## src/rtl/mc_control.sv

```systemverilog
// mc_control: multi-cycle main controller for the MIPS datapath.
// Walks each instruction (add, addi, lw, sw, beq, j) through its state
// sequence and drives every datapath enable and mux select from the current
// state. Outputs are Moore-decoded from the state register. FETCH is the one
// exception: its enables are qualified by run, so the debug/step unit can hold
// the core at an instruction boundary.
// Ports:
//   clk, rst        clock (rising edge), asynchronous active-high reset
//   run             allow fetch of the next instruction (looked at in FETCH)
//   opcode          IR[31:26], looked at in DECODE and MEMADR
//   PCWrite .. PCSource  datapath enables and mux selects
//   state           current state encoding (debug)
//   instr_done      pulse in the last cycle of every instruction
//   illegal         pulse when DECODE sees an unsupported opcode
//   instr_cnt       retired-instruction counter, wraps at all-ones
module mc_control #(
    parameter int unsigned CNT_WIDTH = 32
) (
    input  logic                 clk,
    input  logic                 rst,
    input  logic                 run,
    input  logic [5:0]           opcode,
    output logic                 PCWrite,
    output logic                 PCWriteCond,
    output logic                 IorD,
    output logic                 MemRead,
    output logic                 MemWrite,
    output logic                 IRWrite,
    output logic                 MemtoReg,
    output logic                 RegDst,
    output logic                 RegWrite,
    output logic                 ALUSrcA,
    output logic [1:0]           ALUSrcB,
    output logic [1:0]           ALUOp,
    output logic [1:0]           PCSource,
    output logic [3:0]           state,
    output logic                 instr_done,
    output logic                 illegal,
    output logic [CNT_WIDTH-1:0] instr_cnt
);

    localparam logic [5:0] OP_RTYPE = 6'b000000;
    localparam logic [5:0] OP_J     = 6'b000010;
    localparam logic [5:0] OP_BEQ   = 6'b000100;
    localparam logic [5:0] OP_ADDI  = 6'b001000;
    localparam logic [5:0] OP_LW    = 6'b100011;
    localparam logic [5:0] OP_SW    = 6'b101011;

    typedef enum logic [3:0] {
        S_FETCH  = 4'd0,
        S_DECODE = 4'd1,
        S_MEMADR = 4'd2,
        S_MEMRD  = 4'd3,
        S_MEMWB  = 4'd4,
        S_MEMWR  = 4'd5,
        S_EXEC   = 4'd6,
        S_RWB    = 4'd7,
        S_BRANCH = 4'd8,
        S_JUMP   = 4'd9,
        S_ADDIEX = 4'd10,
        S_ADDIWB = 4'd11
    } state_t;

    state_t               state_q, state_d;
    logic [CNT_WIDTH-1:0] cnt_q, cnt_d;
    logic                 op_legal;

    // Opcodes DECODE knows how to dispatch.
    always_comb begin
        op_legal = 1'b0;
        case (opcode)
            OP_RTYPE, OP_J, OP_BEQ, OP_ADDI, OP_LW, OP_SW: op_legal = 1'b1;
            default:                                       op_legal = 1'b0;
        endcase
    end

    // Next-state: terminal states and any unused encoding fall back to FETCH.
    always_comb begin
        state_d = S_FETCH;
        case (state_q)
            S_FETCH:  state_d = run ? S_DECODE : S_FETCH;
            S_DECODE: begin
                case (opcode)
                    OP_LW, OP_SW: state_d = S_MEMADR;
                    OP_RTYPE:     state_d = S_EXEC;
                    OP_BEQ:       state_d = S_BRANCH;
                    OP_J:         state_d = S_JUMP;
                    OP_ADDI:      state_d = S_ADDIEX;
                    default:      state_d = S_FETCH;
                endcase
            end
            S_MEMADR: state_d = (opcode == OP_LW) ? S_MEMRD : S_MEMWR;
            S_MEMRD:  state_d = S_MEMWB;
            S_EXEC:   state_d = S_RWB;
            S_ADDIEX: state_d = S_ADDIWB;
            default:  state_d = S_FETCH;
        endcase
    end

    // Retired-instruction counter; wraps naturally at all-ones.
    always_comb begin
        cnt_d = cnt_q;
        if (instr_done) cnt_d = cnt_q + CNT_WIDTH'(1);
    end

    always_ff @(posedge clk or posedge rst) begin
        if (rst) begin
            state_q <= S_FETCH;
            cnt_q   <= '0;
        end else begin
            state_q <= state_d;
            cnt_q   <= cnt_d;
        end
    end

    // Output decode. Held at zero during reset so an aborted instruction
    // cannot issue a strobe and FETCH cannot fire before reset is released.
    always_comb begin
        PCWrite     = 1'b0;
        PCWriteCond = 1'b0;
        IorD        = 1'b0;
        MemRead     = 1'b0;
        MemWrite    = 1'b0;
        IRWrite     = 1'b0;
        MemtoReg    = 1'b0;
        RegDst      = 1'b0;
        RegWrite    = 1'b0;
        ALUSrcA     = 1'b0;
        ALUSrcB     = 2'b00;
        ALUOp       = 2'b00;
        PCSource    = 2'b00;
        instr_done  = 1'b0;
        illegal     = 1'b0;
        if (!rst) begin
            case (state_q)
                S_FETCH: begin
                    if (run) begin
                        MemRead = 1'b1;
                        IRWrite = 1'b1;
                        ALUSrcB = 2'b01;
                        PCWrite = 1'b1;
                    end
                end
                S_DECODE: begin
                    ALUSrcB    = 2'b11;
                    instr_done = !op_legal;
                    illegal    = !op_legal;
                end
                S_MEMADR: begin
                    ALUSrcA = 1'b1;
                    ALUSrcB = 2'b10;
                end
                S_MEMRD: begin
                    MemRead = 1'b1;
                    IorD    = 1'b1;
                end
                S_MEMWB: begin
                    MemtoReg   = 1'b1;
                    RegWrite   = 1'b1;
                    instr_done = 1'b1;
                end
                S_MEMWR: begin
                    MemWrite   = 1'b1;
                    IorD       = 1'b1;
                    instr_done = 1'b1;
                end
                S_EXEC: begin
                    ALUSrcA = 1'b1;
                    ALUOp   = 2'b10;
                end
                S_RWB: begin
                    RegDst     = 1'b1;
                    RegWrite   = 1'b1;
                    instr_done = 1'b1;
                end
                S_BRANCH: begin
                    ALUSrcA     = 1'b1;
                    ALUOp       = 2'b01;
                    PCWriteCond = 1'b1;
                    PCSource    = 2'b01;
                    instr_done  = 1'b1;
                end
                S_JUMP: begin
                    PCWrite    = 1'b1;
                    PCSource   = 2'b10;
                    instr_done = 1'b1;
                end
                S_ADDIEX: begin
                    ALUSrcA = 1'b1;
                    ALUSrcB = 2'b10;
                end
                S_ADDIWB: begin
                    RegWrite   = 1'b1;
                    instr_done = 1'b1;
                end
                default: ;
            endcase
        end
    end

    assign state     = state_q;
    assign instr_cnt = cnt_q;

endmodule

```

## config.mk

```make
export PLATFORM = ihp-sg13g2
export DESIGN_NAME = mc_control
export DESIGN_NICKNAME = d
export VERILOG_FILES = /design/src/rtl/mc_control.sv
export SDC_FILE = /design/constraint.sdc
export NUM_CORES = 1
export LEC_CHECK = 0
export BUFFER_PORTS_ARGS = -buffer_cell sg13g2_buf_2
export CAP_MARGIN = 20
export CORE_UTILIZATION = 54
export CTS_BUF_LIST = sg13g2_buf_4
export DETAILED_ROUTE_END_ITERATION = 8
export HOLD_SLACK_MARGIN = 0.02
export PLACE_DENSITY = 0.86
export RECOVER_POWER = 100
export SLEW_MARGIN = 10
export SYNTH_ARGS = -nofsm -noshare
export SYNTH_HDL_FRONTEND = slang
export SYNTH_SLANG_ARGS = --single-unit
```

## constraint.sdc

```tcl
create_clock -name clk -period 2.8 [get_ports clk]
set_clock_uncertainty 0.1 [all_clocks]
set_input_delay 0.28 -clock clk [delete_from_list [all_inputs] [get_ports clk]]
set_output_delay 0.28 -clock clk [all_outputs]
set_load 0.03 [all_outputs]
```

==> metrics.md, run 1 <==
| Metric | Value |
|---|---|
| Run status | finished clean |
| TritonCTS clock tree | done |
| Metal3 wire len | 2.73 mm |
| Yosys top cell by area | dfrbpq_1 |
| Mean post-synth cell area | 17.1 um2 |
| Family with the most delay on the worst path | simple AND/OR/NAND/NOR gates |
| Yosys warnings | 1 |
| Routability cong. | 0.494 |
| WL Metal2 | 4.22 mm |
| Number of global-route vias before repair | 1672 |
| Hold/Removal Path Class | register to register |
| Crit-path max FO | 8 |
| Die extent in y | 116 um |
| Global-route wire length before repair | 11.5 mm |
| Post-route minimum period | 2.19 ns |
| Levels on crit path | 6 |
| Drt total wl | 7.13 mm |
| Max frequency | 456 MHz |
| Hold-fix buffers, CTS | 0 |
| Vias/cell | 5.96 |
| Post-synthesis xor/xnor area fraction | 0.145 |
| Area fraction in and, or, nand and nor cells after synthesis | 0.263 |
| Die Wd | 116 um |
| Global Route Usage Sum | 0.0764 |
| Vias post-DR | 1699 |
| Clk sink count | 36 |
| Synth top area share | 0.503 |
| Leak Pwr | 136 nW |
| #FFs+latches synth | 36 |
| DR pass1 iterations | 4 |
| Unique masters post-synth | 26 |
| Combinational Power Share | 0.125 |
| Initial Util | 0.578 |
| Antenna cells | 0 |
| Slew @ Worst Pin | 0.636 ns |
| Post-DRT Antenna Nets | 0 |
| Synthesized area | 3500 um2 |
| Initial antenna violation count | 0 |
| Worst hold stages | 1 |
| P&R area growth vs syn | 17.7% |
| RSZ-0062 raised after global routing | no |
| Worst vdd ir | 5340 uV |
| Slowest CP cell | nor4_1 |
| Mapped Cells | 205 |
| PnR worst setup slack | 0.608 ns |
| Pre-CTS setup slack | 0.920 ns |
| Pwr dens | 283 nW/um2 |
| Sequential Power Share | 0.665 |
| Rows | 20 |
| Sequential fraction of the synthesis area | 0.503 |
| Residual DRC count | 0 |
| P_int | 0.000917 W |
| Clock H-tree levels | 3 |
| Pins over their fanout limit | 0 |
| Post-detail-place hpwl | 5.71 mm |
| Metal4 routed WL | 176 um |
| Final setup vio count | 0 |
| Worst-skew pair later-pin latency | 0.23 ns |
| Max Buffers Root-to-Sink | 2 |
| Postcts setup bufs | 0 |
| Pwr Total | 0.00117 W |
| Layout Nets | 292 |
| Max-cap violations | 0 |
| Final Hold Fails | 0 |
| Largest cells by area after synthesis | dfrbpq_1 (50%), xnor2_1 (13%), nand3_1 (4.1%) |
| Sw Share | 0.215 |
| Final worst-path cycle share | 0.783 |
| Most used cell, CP | nand4_1 |
| Compound-cell area share of the yosys netlist | 0.0559 |
| Drt first-iter violations | 100 |
| Clock power frac | 0.210 |
| Kind of critical path | register to register |
| Crit-path max cell delay | 0.55 ns |
| Crit. End Element | register |
| # Taps | 0 |
| Critical-path cell list | nand4_1, nor4_1, nand4_1, nor4_1, nand4_1, xnor2_1 |
| Port Buffer Count | 62 |
| Crit start category | register |
| Worst Path Required | 2.80 ns |
| Grt ovf | 0 |
| Avg WL per Cell | 25.0 um |
| Die area | 13400 um2 |
| Post-synthesis mux area share | 0 |
| Core area | 6060 um2 |
| Number of gates resized after cts | 0 |
| Inserted Clock Buffers | 9 |
| Largest net degree at the start of global routing | 9 |
| Arrival time worst endpoint | 2.19 ns |
| Net Sw Power | 0.000251 W |
| Cell Area, Placed | 4100 um2 |
| Largest family of logic cells by synthesized area | simple AND/OR/NAND/NOR gates |
| Clock slew at reported path FFs | 0.04 ns |
| I/O pin count | 63 |
| Buf/Inv on CP | 0 |
| Slew HR | 0.746 |
| Fin. max-slew vios | 0 |
| Setup TNS | 0 ns |
| Root Buffer | buf_4 |
| Design area | 4120 um2 |
| R2R cell count | 6 |
| Share of layout cells above drive strength 1 | 0.0526 |
| Syn_nets | 214 |
## cell families (layout without fill, tap and decap cells)
kind of cell | after synthesis | in the layout
compound gates | 20 | 20
flops | 36 | 36
buf+inv | 17 | 97
simple gates | 97 | 97
xor+xnor | 35 | 35
## final timing paths
| kind | start | endpoint | slack [ns] |
|---|---|---|---|
| min in group asynchronous | rst | instr_cnt[0] | 0.44 |
| max in group asynchronous | rst | instr_cnt[14] | 1.41 |
| hold reg to reg | instr_cnt[28] | instr_cnt[28] | 0.19 |
| hold / removal | instr_cnt[28] | instr_cnt[28] | 0.19 |
| setup / recovery | instr_cnt[8] | instr_cnt[31] | 0.61 |
| setup reg to reg | instr_cnt[8] | instr_cnt[31] | 0.61 |
## cell usage after synthesis (all sizes together)
library cell / number
dfrbpq: 36
xnor2: 31
nand2: 17
nand3: 16
nor2: 13
a21oi: 9
inv: 9
buf: 8
nand4: 8
nor3: 8
nor4: 7
and2: 6
and4: 6
o21ai: 6
or2: 6
xor2: 4
a22oi: 3
nand2b: 3
nor2b: 3
and3: 2
a21o: 1
a221oi: 1
nand3b: 1
or3: 1
## registers in the layout, indices dropped and copies added (netlist names)
name	flops
instr_cnt	32
state	4
## cell usage in the layout, fill, tap and decap left out
cell type	netlist	layout
nand3_1	16	16
nor2b_1	3	3
nor2_1	13	13
inv_1	9	13
or3_1	1	1
nor3_1	8	8
xnor2_1	31	31
and3_1	2	2
nand2_1	17	17
nand4_1	8	8
buf_2	4	6
a22oi_1	3	3
and4_1	6	6
and2_1	6	6
dfrbpq_1	36	36
a221oi_1	1	1
or2_1	6	6
nor4_1	5	7
xor2_1	4	4
nand2b_1	3	3
o21ai_1	6	6
a21o_1	1	1
nand3b_1	1	1
buf_1	4	69
buf_4	0	9
a21oi_1	9	9
## power groups by stage
stage                     Sequential, W  Clock [W]  Combinational [W]
after detailed placement       0.000785          0           0.000157
after global routing           0.000780   0.000271           0.000160
after global placement         0.000783          0           0.000155
after CTS                      0.000776   0.000250           0.000159
final                          0.000776   0.000246           0.000146
after floorplan                0.000817          0          0.0000618
## metal layers
layer / global-route usage / share of wire
Metal2: 0.213 / 0.59
Metal3: 0.107 / 0.38
Metal4: 0 / 0.025
Metal5: 0 / 0
## cell type report
cell class	count	area (um2)
fill	314	1940
sequential	36	1760
clock inverter	4	21.8
inverter	9	49.0
clock buffer	9	131
timing repair buffer	75	555
multi-input combinational	152	1600
## metrics by stage
stage / instances / hold WS (ns) / utilization
floorplan: 205 / 0.251 / -
detailed placement: 272 / 0.184 / 0.676
finish: 285 / 0.192 / 0.681
global route: 285 / 0.207 / 0.681
global placement: 272 / 0.170 / 0.676
CTS: 285 / 0.181 / 0.701
No activity file was read; power rests on OpenSTA's default activity.
==> inputs of run 2 (changes only) <==
- ABC_AREA: default -> 1
- CORE_UTILIZATION: 54 -> 48
- PLACE_DENSITY: 0.86 -> 0.81
- clock period: 2.8 -> 2 ns (I/O delays scaled with it)
==> run 2 against run 1 <==
Via count fell by 4.1%. Hold slack got worse by 0.084 ns. Sequential cell count did not move. Register-to-register slack got worse by 0.24 ns. Largest cell class unchanged. Highest routed layer is now Metal5.
==> metrics.md, run 2 <==
| Metric | Value |
|---|---|
| Utilization after layout | 0.605 |
| Mean post-synth cell area | 15.3 um2 |
| Global Route Usage Sum | 0.0658 |
| Clock slew at reported path FFs | 0.04 ns |
| Max Buffers Root-to-Sink | 2 |
| Die Wd | 119 um |
| Pwr dens | 405 nW/um2 |
| Avg WL per Cell | 21.0 um |
| Hold worst-path end | state[0] |
| Drt first-iter violations | 70 |
| Final Hold Fails | 0 |
| Postcts setup bufs | 0 |
| Layout Nets | 310 |
| Core area | 6670 um2 |
| Root Buffer | buf_4 |
| Most used DFF post-synth | dfrbpq_1 |
| Cell Area, Placed | 4000 um2 |
| PnR worst setup slack | 0.316 ns |
| Initial Util | 0.513 |
| Design area | 4030 um2 |
| Rows | 21 |
| Syn_nets | 233 |
| Slowest CP cell | dfrbpq_1 |
| Post-route minimum period | 1.68 ns |
| R2R cell count | 9 |
| Synth top area share | 0.516 |
| Share of layout cells above drive strength 1 | 0.0759 |
| Kind of critical path | register to output pin |
| Pins over their fanout limit | 0 |
| Number of gates resized after cts | 0 |
| # Taps | 0 |
| Hold Startpoint | run |
| Max-cap violations | 0 |
| Drt total wl | 6.36 mm |
| Sequential fraction of the synthesis area | 0.516 |
| Worst hold stages | 3 |
| Die area | 14300 um2 |
| Initial antenna violation count | 0 |
| Placed Cells | 290 |
| Arrival time worst endpoint | 1.38 ns |
| Run status | finished clean |
| Buf/Inv on CP | 3 |
| Port Buffer Count | 62 |
| Max frequency | 594 MHz |
| Fillers | 423 |
| Worst-skew pair later-pin latency | 0.22 ns |
| Crit start category | register |
| Critical-path cell list | inv_1, nor2_1, nand3_1, nor2_1, nand3_1, nand2_2, buf_1, buf_1 |
| Fin. max-slew vios | 0 |
| FF+latch area | 1760 um2 |
| RSZ-0062 raised after global routing | no |
| Vias/cell | 5.38 |
| Yosys top cell by area | dfrbpq_1 |
| Die extent in y | 119 um |
| Grt ovf | 0 |
| Most common cell in the synthesized netlist | dfrbpq_1 |
| Global-route wire length before repair | 10.5 mm |
| Yosys warnings | 1 |
| Mapped Cells | 224 |
| Routability cong. | 0.497 |
| Worst r2r dst | instr_cnt[31] |
| Final worst-path cycle share | 0.842 |
| Most common cell after layout, fill and taps aside | buf_1 |
| Vias post-DR | 1629 |
| Clk sink count | 36 |
| Clock H-tree levels | 3 |
| Slew @ Worst Pin | 0.258 ns |
| Antenna cells | 0 |
| Worst vdd ir | 1630 uV |
| Residual DRC count | 0 |
| Post-DRT Antenna Nets | 0 |
| Leak Pwr | 172 nW |
| Reg2Reg Setup Slack | 0.37 ns |
| DR pass1 iterations | 4 |
| Family with the most delay on the worst path | simple AND/OR/NAND/NOR gates |
| Inserted Clock Buffers | 9 |
| Crit. End Element | output pin |
| Worst Path Required | 1.70 ns |
| Crit-path max FO | 8 |
| I/O pin count | 63 |
| Max reg flops | 32 |
| Slew HR | 0.897 |
| #FFs+latches synth | 36 |
| Synthesized area | 3420 um2 |
| Post-Layout Cell Count | 303 |
| Synth top cells by count | dfrbpq_1 (36), nor2_1 (33), inv_1 (32) |
| Hold-fix buffers, CTS | 0 |
| P&R area growth vs syn | 17.9% |
| Setup TNS | 0 ns |
| Post-detail-place hpwl | 5.23 mm |
| TritonCTS clock tree | done |
| Largest net degree at the start of global routing | 9 |
| RR Startpoint | state[0] |
| Hold/Removal Path Class | primary input to register |
| Unique masters post-synth | 22 |
| Largest cells by area after synthesis | dfrbpq_1 (52%), nor2_1 (7.0%), xnor2_1 (6.8%) |
| Most frequent cells in the layout | buf_1 (62), inv_1 (37), dfrbpq_1 (36), nor2_1 (35), nand2_1 (20) |
| Final setup vio count | 0 |
| Multi-input logic area | 1410 um2 |
| Crit-path max cell delay | 0.23 ns |
| Number of global-route vias before repair | 1690 |
| Pre-CTS setup slack | 0.367 ns |
[run 2: cell count changes after synthesis, sizes merged, moves of 3 or more]
cell	change
and4	-6
xnor2	-15
nor2b	+6
o21ai	+4
and2	-6
or2	-6
nor3	+5
inv	+26
nor2	+23
buf	-5
nand4	-5
nand2	+5
nor4	-7
a21oi	+3
[run 2: cell families (layout without fill, tap and decap cells)]
kind of cell / after synthesis / count (layout) / share of synthesized area
flip-flops: 36 / 36 / 0.516
buffers and inverters: 38 / 117 / 0.0668
AO/OA/AOI/OAI: 23 / 23 / 0.0615
XOR/XNOR: 21 / 21 / 0.0891
AND/OR/NAND/NOR: 106 / 106 / 0.267
[run 2: cell type report]
class / instances / area share
Multi-Input combinational cell: 150 / 0.349
Sequential cell: 36 / 0.437
Timing Repair Buffer: 69 / 0.127
Inverter: 35 / 0.0490
Clock buffer: 9 / 0.0324
Clock inverter: 4 / 0.00540
[run 2: worst min-delay path: stages]
cell     delay, ns
buf_2         0.06
nand3_1       0.06
nand3_1       0.08
[run 2: report_power, final]
part           internal, W  switching [W]
Combinational    0.0000690       0.000151
Sequential         0.00104      0.0000391
Clock             0.000171       0.000164
Total              0.00128       0.000354
[run 2: worst max path at each step]
| stage | depth (start not counted) | start | end | slack, ns |
|---|---|---|---|---|
| finish | 8 | state[0] | instr_done | 0.32 |
| global route | 8 | state[0] | instr_done | 0.1 |
| CTS | 8 | state[0] | instr_done | 0.34 |
| detailed placement | 10 | rst | instr_cnt[29] | 0.37 |
| global placement | 10 | rst | instr_cnt[29] | 0.43 |
| floorplan | 9 | rst | instr_cnt[24] | 0.29 |
[run 2: metrics by stage]
| stage | power, W | hold slack (ns) |
|---|---|---|
| final | 0.00163 | 0.108 |
| after global routing | 0.00170 | 0.0992 |
| after CTS | 0.00167 | 0.0912 |
| after detailed placement | 0.00133 | 0.179 |
| after global placement | 0.00133 | 0.178 |
| after floorplan | 0.00124 | 0.239 |
[run 2: layer usage]
| layer | vias up | routed length, um | track usage |
|---|---|---|---|
| Metal2 | 712 | 3630 | 0.170 |
| Metal3 | 26 | 2630 | 0.101 |
| Metal4 | 2 | 81 | 0 |
| Metal1 | 889 | - | - |
| Metal5 | - | 13 | 0 |
==> inputs of run 3 (changes only) <==
- ABC_AREA: 1 -> 0
- CORE_UTILIZATION: 48 -> 54
- PLACE_DENSITY: 0.81 -> 0.86
- clock period: 2 -> 1.6 ns (I/O delays scaled with it)
==> run 3 against run 2 <==
First-iteration DRC count increased by 80%. Register-to-register slack got worse by 0.27 ns. Global-route usage increased by 0.53 points. Wire length increased by 6.3%. Sequential power increased by 26%. Cell count decreased by 2.0%. Via count increased by 6.3%. Critical path type is now register to register.
==> metrics.md, run 3 (same netlist as run 1, synthesis figures left out) <==
| Metric | Value |
|---|---|
| Utilization after layout | 0.701 |
| I/O pin count | 63 |
| Crit-path max cell delay | 0.21 ns |
| Die extent in y | 116 um |
| Metal3 wire len | 2.80 mm |
| Fillers | 322 |
| Drt total wl | 6.76 mm |
| Initial Util | 0.578 |
| Residual DRC count | 0 |
| Root Buffer | buf_4 |
| RR Startpoint | instr_cnt[10] |
| WL Metal2 | 3.84 mm |
| Reg2Reg Setup Slack | 0.10 ns |
| Crit start category | register |
| Hold/Removal Path Class | primary input to register |
| GR Layer Usage Metal4 | 0 |
| Fin. max-slew vios | 0 |
| Die area | 13400 um2 |
| Final worst-path cycle share | 0.936 |
| Core area | 6060 um2 |
| P&R area growth vs syn | 21.3% |
| Hold worst-path end | state[0] |
| # Taps | 0 |
| Leak Pwr | 129 nW |
| Slew HR | 0.901 |
| Routability cong. | 0.498 |
| Post-route minimum period | 1.50 ns |
| Post-detail-place hpwl | 5.46 mm |
| Buf/Inv on CP | 1 |
| Number of global-route vias before repair | 1692 |
| Initial antenna violation count | 0 |
| Postcts setup bufs | 0 |
| Grt ovf | 0 |
| Metal3 GRT Util | 0.0998 |
| Clk sink count | 36 |
| Pins over their fanout limit | 0 |
| Worst vdd ir | 4950 uV |
| Global Route Usage Sum | 0.0710 |
| Clock slew at reported path FFs | 0.04 ns |
| Pwr dens | 476 nW/um2 |
| Max frequency | 668 MHz |
| Max Buffers Root-to-Sink | 2 |
| Kind of critical path | register to register |
| TritonCTS clock tree | done |
| Vias/cell | 5.83 |
| Layout Nets | 304 |
| Most common cell after layout, fill and taps aside | buf_1 |
| Post-DRT Antenna Nets | 0 |
| Post-Layout Cell Count | 297 |
| Worst hold stages | 3 |
| Multi-input logic area | 1640 um2 |
| Share of layout cells above drive strength 1 | 0.0774 |
| Crit. End Element | register |
| Run status | finished clean |
| RSZ-0062 raised after global routing | no |
| Rows | 20 |
| Crit-path max FO | 3 |
| Critical-path cell list | nand4_1, nor4_2, nand4_1, nor4_2, buf_1, nand2_1, xnor2_1 |
| Final setup vio count | 0 |
| Slowest CP cell | nor4_2 |
| DR pass1 iterations | 4 |
| Final Hold Fails | 0 |
| FF+latch area | 1760 um2 |
| Clock H-tree levels | 3 |
| Largest net degree at the start of global routing | 9 |
| Family with the most delay on the worst path | simple AND/OR/NAND/NOR gates |
| Avg WL per Cell | 22.8 um |
| Hold Startpoint | opcode[1] |
| Top Usage Layer GRT | Metal2 |
| Arrival time worst endpoint | 1.50 ns |
| Slew @ Worst Pin | 0.249 ns |
| Drt first-iter violations | 126 |
| Placed Cells | 284 |
| Worst Path Required | 1.60 ns |
| Max reg flops | 32 |
| Worst r2r dst | instr_cnt[29] |
| Port Buffer Count | 62 |
| Antenna cells | 0 |
| Global-route wire length before repair | 10.8 mm |
| Setup TNS | 0 ns |
| Metal2 usage | 0.197 |
| Most frequent cells in the layout | buf_1 (77), dfrbpq_1 (36), xnor2_1 (31), nand3_1 (16), nand2_1 (16) |
| Worst-skew pair later-pin latency | 0.22 ns |
| Vias post-DR | 1732 |
| Inserted Clock Buffers | 9 |
| Max-cap violations | 0 |
| R2R cell count | 7 |
| Metal4 routed WL | 124 um |
| Die Wd | 116 um |
## run 3: worst max-delay path by stage
| stage | startpoint | end | slack, ns | depth (start not counted) |
|---|---|---|---|---|
| 6_report | instr_cnt[10] | instr_cnt[29] | 0.10 | 7 |
| 5_1_grt | state[0] | instr_cnt[20] | 0.01 | 7 |
| 4_1_cts | state[2] | RegWrite | 0.07 | 7 |
| 3_5_place_dp | instr_cnt[10] | instr_cnt[28] | 0.12 | 7 |
| 3_3_place_gp | opcode[1] | instr_cnt[10] | 0.13 | 8 |
| 2_1_floorplan | instr_cnt[8] | instr_cnt[31] | 0.02 | 6 |
## run 3: what timing repair did
| item | 4_1_cts | 5_1_grt |
|---|---|---|
| gates resized for setup | 0 | 4 |
| hold buffers | 0 | 0 |
| hold endpoints to repair | 0 | 0 |
| setup endpoints to repair | 0 | 5 |
## run 3: cell type report
class	count	share of cell area
clock buffers	9	0.0307
clock inverters	4	0.00512
inverters	9	0.0115
flip-flops and latches	36	0.415
multi-input cells	152	0.385
repair buffers	87	0.153
## run 3: per-stage QoR
stage	area (um2)	worst slack (ns)	hold WS, ns	total power, W
after global placement	4190	0.131	0.170	0.00164
after CTS	4340	0.0736	0.0433	0.00206
after detailed placement	4190	0.124	0.179	0.00165
after global routing	4250	0.0106	0.0683	0.00210
final	4250	0.102	0.0552	0.00203
after floorplan	3510	0.0234	0.159	0.00154
## run 3: where the power goes
part           total, W  internal, W  switching [W]
Clock          0.000412     0.000213       0.000199
Sequential      0.00136      0.00131      0.0000474
Combinational  0.000255    0.0000825       0.000172
Total           0.00203      0.00161       0.000419
## run 3: worst reg2reg max path, stage by stage, from the launching register on
cell and delay (ns):
dfrbpq_1 0.19, nand4_1 0.15, nor4_2 0.21, nand4_1 0.20, nor4_2 0.19, buf_1 0.16, nand2_1 0.08, xnor2_1 0.09
## run 3: per-layer routing
metal   part of all wire  vias to the layer above
Metal1                 -                      916
Metal2              0.57                      788
Metal3              0.41                       28
Metal4             0.018                        0
Metal5                 0                        -
